File: config.mk
export PLATFORM = ihp-sg13g2
export DESIGN_NAME = camera_capture_ctrl
export DESIGN_NICKNAME = d
export VERILOG_FILES = /design/src/rtl/camera_capture_ctrl.sv
export SDC_FILE = /design/constraint.sdc
export NUM_CORES = 1
export LEC_CHECK = 0
export ABC_CLOCK_PERIOD_IN_PS = 3360
export BUFFER_PORTS_ARGS = -buffer_cell sg13g2_buf_2
export CORE_AREA = 18 18 178 181
export CTS_BUF_LIST = sg13g2_buf_16
export CTS_CLUSTER_DIAMETER = 120
export DETAILED_ROUTE_END_ITERATION = 10
export DIE_AREA = 0 0 196 199
export GPL_ROUTABILITY_DRIVEN = 0
export MAX_ROUTING_LAYER = Metal4
export PLACE_DENSITY = 0.85
export SYNTH_ARGS = -nofsm -noshare
export SYNTH_HDL_FRONTEND = slang
export SYNTH_SLANG_ARGS = --single-unit
File: constraint.sdc
create_clock -name clk -period 3.36 [get_ports clk]
set_input_delay 0.168 -clock clk [delete_from_list [all_inputs] [get_ports clk]]
set_output_delay 0.168 -clock clk [all_outputs]
set_load 0.01 [all_outputs]
File: src/rtl/camera_capture_ctrl.sv
// Camera capture sequencer: gates the camera enable one frame at a time and
// buffers captured bytes in a first-word-fall-through FIFO for a valid/ready consumer.
module camera_capture_ctrl #(
  parameter int FRAME_LEN  = 12,
  parameter int GAP_CYCLES = 4,
  parameter int FIFO_DEPTH = 16
) (
  input  logic       clk,
  input  logic       rst,
  input  logic       start,
  input  logic       continuous,
  output logic       camera_en,
  input  logic       cam_valid,
  input  logic [7:0] cam_data,
  output logic       out_valid,
  output logic [7:0] out_data,
  input  logic       out_ready,
  output logic       busy,
  output logic       frame_done,
  output logic [7:0] frame_count,
  output logic [7:0] byte_count,
  output logic       overflow
);

  localparam int AW = $clog2(FIFO_DEPTH);

  typedef enum logic [2:0] {
    IDLE,
    WAIT_SPACE,
    CAPTURE,
    FLUSH,
    GAP
  } state_t;

  state_t state, state_next;

  logic [7:0]    cnt;
  logic          cnt_zero;
  logic [7:0]    mem [FIFO_DEPTH];
  logic [AW-1:0] wr_ptr, rd_ptr;
  logic [AW:0]   occ;
  logic          full, space_ok;
  logic          push_req, push_ok, pop;
  logic          cap_entry, idle_start;

  assign cnt_zero   = (cnt == '0);
  assign full       = (occ == (AW+1)'(FIFO_DEPTH));
  assign space_ok   = (((AW+1)'(FIFO_DEPTH) - occ) >= (AW+1)'(FRAME_LEN));
  assign idle_start = (state == IDLE) && start;
  assign cap_entry  = (state_next == CAPTURE) && (state != CAPTURE);

  assign push_req   = cam_valid && ((state == CAPTURE) || (state == FLUSH));
  assign pop        = out_valid && out_ready;
  assign push_ok    = push_req && (!full || pop);

  assign out_valid  = (occ != '0);
  assign out_data   = out_valid ? mem[rd_ptr] : '0;

  always_ff @(posedge clk) begin
    if (rst) state <= IDLE;
    else     state <= state_next;
  end

  always_comb begin
    state_next = state;
    camera_en  = 1'b0;
    busy       = 1'b1;
    case (state)
      IDLE: begin
        busy = 1'b0;
        if (start) state_next = WAIT_SPACE;
      end
      WAIT_SPACE: if (space_ok) state_next = CAPTURE;
      CAPTURE: begin
        camera_en = 1'b1;
        if (cnt_zero) state_next = FLUSH;
      end
      FLUSH: state_next = GAP;
      GAP: begin
        // The space check is folded into the last gap cycle so back-to-back
        // frames see only FLUSH + GAP_CYCLES of enable-low time.
        if (cnt_zero) begin
          if (!continuous)   state_next = IDLE;
          else if (space_ok) state_next = CAPTURE;
          else               state_next = WAIT_SPACE;
        end
      end
      default: state_next = IDLE;
    endcase
  end

  // Shared down-counter: CAPTURE length, then GAP length.
  always_ff @(posedge clk) begin
    if (rst)                cnt <= '0;
    else if (cap_entry)     cnt <= 8'(FRAME_LEN - 1);
    else if (state == FLUSH) cnt <= 8'(GAP_CYCLES - 1);
    else if (!cnt_zero)     cnt <= cnt - 8'd1;
  end

  always_ff @(posedge clk) begin
    if (rst) begin
      wr_ptr <= '0;
      rd_ptr <= '0;
      occ    <= '0;
    end else begin
      if (push_ok) wr_ptr <= wr_ptr + AW'(1);
      if (pop)     rd_ptr <= rd_ptr + AW'(1);
      case ({push_ok, pop})
        2'b10:   occ <= occ + (AW+1)'(1);
        2'b01:   occ <= occ - (AW+1)'(1);
        default: occ <= occ;
      endcase
    end
  end

  always_ff @(posedge clk) begin
    if (push_ok) mem[wr_ptr] <= cam_data;
  end

  always_ff @(posedge clk) begin
    if (rst) begin
      byte_count  <= '0;
      frame_count <= '0;
      frame_done  <= 1'b0;
      overflow    <= 1'b0;
    end else begin
      frame_done <= 1'b0;
      if (idle_start || cap_entry) begin
        byte_count <= '0;
      end else if (push_req) begin
        byte_count <= byte_count + 8'd1;
        if (byte_count == 8'(FRAME_LEN - 1)) begin
          frame_done  <= 1'b1;
          frame_count <= frame_count + 8'd1;
        end
      end
      if (idle_start)              overflow <= 1'b0;
      else if (push_req && !push_ok) overflow <= 1'b1;
    end
  end

endmodule

Yosys cells after proc, flatten, opt, wreduce, memory -nomap -nowiden --
Memories as Yosys holds them, arrays and structs flattened. A register that Yosys moved wholly into a read port is not among the register bits. Index checks and enable logic that the tools add are counted.
Operators by class: equality and inequality tests 11, mux-type cells 19, bitwise gates (word level) 2, add/subtract/negate cells 8, reductions and logical operators 20, order comparisons 1
Operator list (number):
- $mux W4 | 5
- $add A8 B1 Y8 const B | 2
- $pmux W3 S5 | 1
- $mux W3 | 4
- $pmux W5 S2 | 1
- $eq A3 B2 Y1 const B | 3
- $add A4 B1 Y4 const B | 2
- $eq A8 B4 Y1 const B | 1
- $logic_not A8 Y1 | 1
- $mux W8 | 1
- $sub A8 B1 Y8 const B | 1
- $logic_and A1 B1 Y1 | 6
- $reduce_or A3 Y1 | 2
- $add A5 B1 Y5 const B | 1
- $eq A5 B5 Y1 const B | 1
- $ge A5 B4 Y1 const B | 1
- $mux W1 | 5
- $reduce_bool A5 Y1 | 1
- $sub A5 B1 Y5 const B | 1
- $sub A5 B5 Y5 const A | 1
- $mux W2 | 2
- $reduce_or A2 Y1 | 2
- $eq A3 B1 Y1 const B | 1
- $eq A3 B3 Y1 const B | 1
- other kinds (10) | 14
Storage, ports and cells: input bits 14, memories 1, logic and storage cells 72, memory bits (writable) 128, bits in registers 42
Memories:
- mem | depth 16, bits a word 8, read ports 1, clocked after memory_dff 1, wr ports 1, line 39 | logic [7:0] mem [FIFO_DEPTH];

Logic depth before layout (Yosys ltp) --
Gate-level depths: netlist of the first run.
depth after elaboration 11, mapped depth 8, mapped depth without buffers 4

Worst setup path before layout of the first run --
Ideal clock, no wire load.
kind flip-flop to output port, start reg with a tool-made name, end out out_data[1], path buffers 2, arrival time 1.166 ns, data required time 3.192 ns, path slack 2.026 ns, stages on the path, launching flop included 7, cells stage by stage dfrbpq_1 buf_1 buf_1 mux4_1 mux2_1 o21ai_1 a21oi_1
RTL lines:
- to (decl) | line 16 | output logic [7:0] out_data,

==> reports/qor.yml, run 1 <==
detailed_routing:
  detail-route-antenna-nets: 0
  totalWireLength_um: 29100
  number_of_optimization_iterations_in_the_first_detailed_route_pass: 5
  metal3RoutedLength_um: 11100
  dr_total_vias: 6077
  route.top_layer_used: "Metal4"
  route.detailed.vias_per_inst: 6.42
  dr_wl_metal4_um: 1450
  route.detailed.drc: 0
  drt_iter0_markers: 462
  average_wire_per_cell_in_the_routed_design_um: 30.8
  wl_metal2_um: 16600
worst_setup_path:
  cp-start-kind: "flip-flop"
  critical_path.endpoint_type: "output pin"
  worst-r2r-setup-slack_ps: 1320
  critical_path_arrival_ps: 1950
  crit_type: "flip-flop to output pin"
  required_time_of_the_critical_path_ps: 3190
  crit_path_max_fanout: 8
  regToRegStartpoint: "state[1]"
die:
  tap_cells: 0
  die_area_um2: 39000
  die_h_um: 199
  fp-row-count: 42
  placeableCoreArea_um2: 25300
  floorplan.io_pins: 43
  initial_utilization_pct: 63.5
  die_w_um: 196
run:
  reported_max_cap_violation_count: 0
power:
  irDropWorstVdd_uv: 2930
  power.density_nw_per_um2: 355
  static-leakage-power_nw: 542
timing:
  fanout_violations: 1
  report.final.hold_viol_count: 0
  rsz0062_at_grt: "false"
  final.period_utilization_pct: 63.2
  final.setup_skew_ps: 7.85
  finalSetupTns_ps: 0
  fmax_mhz: 471
  setup_violations: 0
  worst_slew_pin_slew_ps: 861
  maxSlewViolCount: 0
  hold_ws_ps: 82.8
  slew_headroom_pct: 65.6
  period_minus_slack_ps: 2120
global_route:
  grt_antenna_before_repair: 0
  first_global_vias: 6235
  gr-total-overflow: 0
  first_pass_grt_wire_length_um: 45800
  grt_start_max_net_pins: 17
  grt.total_usage_pct: 14.1
synthesis:
  synth.yosys.seq_area_share_pct: 53.1
  yosys.area_share.xor_xnor_pct: 1.18
  synth_area_per_cell_um2: 23.0
  synth_warnings: 1
  synthDistinctLibCells: 38
  post_synth_mux_area_share_pct: 24.1
  syn_area_um2: 16100
  post_synthesis_register_bit_count: 174
  synth_simple_gate_area_share_pct: 9.05
  synth_comb_area_leader: "multiplexers"
  dominantRegCellSynth: "dfrbpq_1"
  synthesis.instances: 697
  synth_compound_area_share_pct: 5.21
placement:
  port_buffers: 42
  detailedPlacementHpwl_um: 19300
cts:
  worst_setup_hold_path_clk_slew_ps: 20
  postCtsHoldBufs: 0
  post-cts-setup-buffers: 0
  cts_repair_resize_count: 0
  clock_sink_count: 174
  clk_latency_ps: 290
  clk_root_buffer_cell: "buf_16"
  cts_htree_levels: 5
  tritoncts_clock_tree: "built"
  numCtsBuffers: 49
  clock_tree.buffer_depth: 3
layout:
  nets: 948
  fraction_of_final_layout_cells_sized_beyond_drive_strength_1_pct: 10.4
  layout.core_utilization_pct: 76.1
  top_library_cells_by_usage_in_the_layout_fill_and_taps_aside: "dfrbpq_1 (174), tiehi (174), mux2_1 (146), buf_16 (49), buf_1 (49)"
  num_antenna_cells: 0
  growth_of_design_area_from_synthesis_to_finish_pct: 19.9
hold_path:
  holdCritStartpoint: "cam_data[5]"
  min_path_type: "primary input to flip-flop"
run_status:
  outcome: "finished with violations"
  violations: "max-fanout violations"
-- final timing paths --
kind	end	depth (start not counted)
max	out_data[0]	7
min	mem[7][5]	2
max reg2reg	mem[11][7]	6
min reg2reg	overflow	2
-- critical path: stages (launching register included) --
cell      delay (ps)
dfrbpq_1         240
buf_1            330
buf_1            340
mux4_1           330
nand2b_1         120
o21ai_1           70
a21oi_1          110
buf_2            120
-- per-layer routing --
metal / track usage (%) / up-vias
Metal5: - / -
Metal4: 0.415 / 0
Metal3: 13.4 / 217
Metal2: 28.9 / 2868
Metal1: - / 2992
-- cell usage after synthesis, types with 6 or more instances --
cell	instances	area [µm²]
nor3_1	13	118
nand3b_1	8	102
nand3_1	13	118
buf_2	8	72.6
a22oi_1	6	65.1
nor2_1	34	247
nand2_1	13	94.3
inv_1	14	76.2
a21oi_1	34	308
nor4_1	7	76.2
buf_8	22	519
nor2b_1	13	118
xnor2_1	11	160
o21ai_1	39	354
nand4_1	10	109
buf_1	34	247
dfrbpq_1	174	8520
nand2b_1	11	99.8
mux2_1	146	2650
mux4_1	32	1220
buf_4	11	160
-- per-stage QoR --
stage               worst slack (ps)  area, µm²  power (mW)  instances
global route                    1110      19200        7.02        946
floorplan                       2030      17300        3.76        870
detailed placement              1390      16900        3.89        883
finish                          1240      19200        6.84        946
CTS                             1220      19200        6.84        946
global placement                1470      16900        3.86        883
-- kinds of logic after synthesis --
logic type / Yosys count
xor+xnor: 13
mux: 178
compound gates: 87
flops: 174
other cells: 1
simple gates: 152
buf+inv: 92
-- state kept, by name, summed over array words and instances (netlist names), named ones only --
signal,flops
frame_count,8
wr_ptr,4
rd_ptr,4
cnt,8
occ,5
state,3
mem,128
frame_done,1
byte_count,8
overflow,1
-- cell type report --
type                       instances  area (µm²)
timing repair buffer              91         737
fill                             905        6050
multi-input combinational        430        6350
clock inverter                    14        76.2
sequential                       174        8520
inverter                          14        76.2
clock buffer                      49        2220
tie                              174        1260
-- power by group --
part	internal [mW]	switching [mW]	total (mW)
logic	0.430	0.413	0.844
clock network	2.12	0.814	2.94
registers	2.99	0.0674	3.06
total	5.55	1.29	6.84
Note: power is estimated with default switching activity, not from simulation.
==> run 2: changes to the inputs <==
==> config.mk (replaced) <==
export PLATFORM = ihp-sg13g2
export DESIGN_NAME = camera_capture_ctrl
export DESIGN_NICKNAME = d
export VERILOG_FILES = /design/src/rtl/camera_capture_ctrl.sv
export SDC_FILE = /design/constraint.sdc
export NUM_CORES = 1
export LEC_CHECK = 0
export ABC_CLOCK_PERIOD_IN_PS = 1700
export BUFFER_PORTS_ARGS = -buffer_cell sg13g2_buf_2
export CORE_AREA = 18 18 190 193
export CTS_BUF_LIST = sg13g2_buf_16
export CTS_CLUSTER_DIAMETER = 120
export DETAILED_ROUTE_END_ITERATION = 10
export DIE_AREA = 0 0 208 211
export GPL_ROUTABILITY_DRIVEN = 0
export MAX_ROUTING_LAYER = Metal4
export PLACE_DENSITY = 0.78
export SYNTH_ARGS = -nofsm -noshare
export SYNTH_HDL_FRONTEND = slang
export SYNTH_SLANG_ARGS = --single-unit
==> constraint.sdc (replaced) <==
create_clock -name clk -period 1.7 [get_ports clk]
set_input_delay 0.085 -clock clk [delete_from_list [all_inputs] [get_ports clk]]
set_output_delay 0.085 -clock clk [all_outputs]
set_load 0.01 [all_outputs]
==> reports/qor.yml, run 2 (synthesis gave the netlist of run 1 again) <==
global_route:
  grt.total_usage_pct: 10.8
  grt_antenna_before_repair: 0
  grt_start_max_net_pins: 17
  first_pass_grt_wire_length_um: 39700
  first_global_vias: 5943
  gr-total-overflow: 0
timing:
  slew_headroom_pct: 72.3
  maxSlewViolCount: 0
  period_minus_slack_ps: 1600
  final.period_utilization_pct: 94.3
  final.setup_skew_ps: 6.23
  finalSetupTns_ps: 0
  setup_violations: 0
  report.final.hold_viol_count: 0
  worst_slew_pin_slew_ps: 694
  setup_slack_ps: 96.2
  fmax_mhz: 624
  hold_ws_ps: 24.9
  fanout_violations: 1
placement:
  detailedPlace.worstSlack_ps: 174
  post-place-cells: 895
  dpl-instance-area_um2: 17100
  detailedPlacementHpwl_um: 18200
  port_buffers: 42
layout:
  largest_register_ffs: 128
  num-fill-cells: 1288
  regMostFlops: "mem"
  fraction_of_final_layout_cells_sized_beyond_drive_strength_1_pct: 11.6
  top_library_cells_by_usage_in_the_layout_fill_and_taps_aside: "tiehi (174), dfrbpq_1 (173), mux2_1 (146), buf_16 (50), buf_1 (50)"
  num_antenna_cells: 0
  nets: 968
  growth_of_design_area_from_synthesis_to_finish_pct: 21.8
  stdcell_area_um2: 19600
  final_cells: 966
  layout.cells.most_common: "tiehi"
  layout.core_utilization_pct: 65.6
cts:
  clk_latency_ps: 290
  numCtsBuffers: 49
  cts_htree_levels: 5
  clock_tree.buffer_depth: 3
  clock_sink_count: 174
  tritoncts_clock_tree: "built"
  worst_setup_hold_path_clk_slew_ps: 20
  clk_root_buffer_cell: "buf_16"
die:
  die_w_um: 208
  fp-row-count: 46
  placeableCoreArea_um2: 29800
  initial_utilization_pct: 53.9
  tap_cells: 0
  die_area_um2: 43900
  die_h_um: 211
  floorplan.io_pins: 43
worst_setup_path:
  cp_common_cell: "buf_2"
  critical_path.endpoint_type: "output pin"
  number_of_stages_on_the_worst_setup_path: 7
  crit_path_max_fanout: 8
  regToRegStartpoint: "state[1]"
  r2r.worst_path.cells: 5
  critical_path_arrival_ps: 1520
  crit_path_top_delay_cell: "dfrbpq_1"
  required_time_of_the_critical_path_ps: 1620
  slowest_delay_ps: 330
  crit_family: "buffers and inverters"
  crit_type: "flip-flop to output pin"
  crit_buf_inv: 3
  cp-start-kind: "flip-flop"
  crit_path_cell_trace: "buf_8, buf_2, mux4_1, nand2b_1, o21ai_1, a21oi_1, buf_2"
power:
  power.density_nw_per_um2: 690
  irDropWorstVdd_uv: 8890
  finalPower_mw: 13.5
  static-leakage-power_nw: 799
run_status:
  violations: "max-fanout violations"
  outcome: "finished with violations"
run:
  reported_max_cap_violation_count: 0
detailed_routing:
  detail-route-antenna-nets: 0
  average_wire_per_cell_in_the_routed_design_um: 26.6
  dr_total_vias: 5684
  totalWireLength_um: 25700
  route.detailed.vias_per_inst: 5.88
  route.detailed.drc: 0
  drt_iter0_markers: 304
  number_of_optimization_iterations_in_the_first_detailed_route_pass: 4
hold_path:
  min_path_type: "primary input to flip-flop"
  holdPathStages: 2
  holdCritStartpoint: "cam_data[6]"
==> run 2: changes by cell type in the layout (fill, tap and decap cells not counted) <==
cell,previous run,this run
dlygate4sd3_1,0,6
dfrbpq_2,0,1
buf_4,0,2
buf_1,49,50
buf_8,0,3
buf_2,42,49
buf_16,49,50
dfrbpq_1,174,173
==> run 2: path summary, 6_finish.rpt <==
check,end,slack [ps]
min reg2reg,overflow,290
min,mem[15][6],20
max,out_data[3],100
max reg2reg,mem[6][4],100
==> run 2: per-layer routing <==
layer | global-route usage, % | up-vias | wire (µm)
Metal5 | - | - | 0
Metal4 | 0 | 0 | 399
Metal3 | 12.9 | 92 | 11600
Metal2 | 19.1 | 2569 | 13700
Metal1 | - | 3023 | -
==> run 2: timing repair <==
action	in CTS	in global routing
hold buffers	5	1
pin swaps	0	1
setup endpoints to repair	3	9
setup buffers	0	2
hold endpoints to repair	7	2
resized for setup	2	3
==> run 2: cell type report <==
class	instances	area [µm²]	share of cell area (%)
Clock buffer	49	2220	11.4
Clock inverter	14	76.2	0.390
Inverter	14	76.2	0.390
Multi-Input combinational cell	430	6350	32.4
Sequential cell	174	8530	43.6
Tie cell	174	1260	6.46
Timing Repair Buffer	111	1050	5.37
==> run 2: report_power, final <==
| group | internal (mW) | switching (mW) |
|---|---|---|
| Combinational | 0.897 | 0.769 |
| Sequential | 5.91 | 0.144 |
| Clock | 4.20 | 1.57 |
| Total | 11.0 | 2.48 |
==> run 2: worst reg2reg max path, stage by stage, from the launching register on <==
cell and delay (ps):
dfrbpq_1 220, nand3b_1 190, a21oi_2 180, buf_1 200, and4_1 440, mux2_1 240
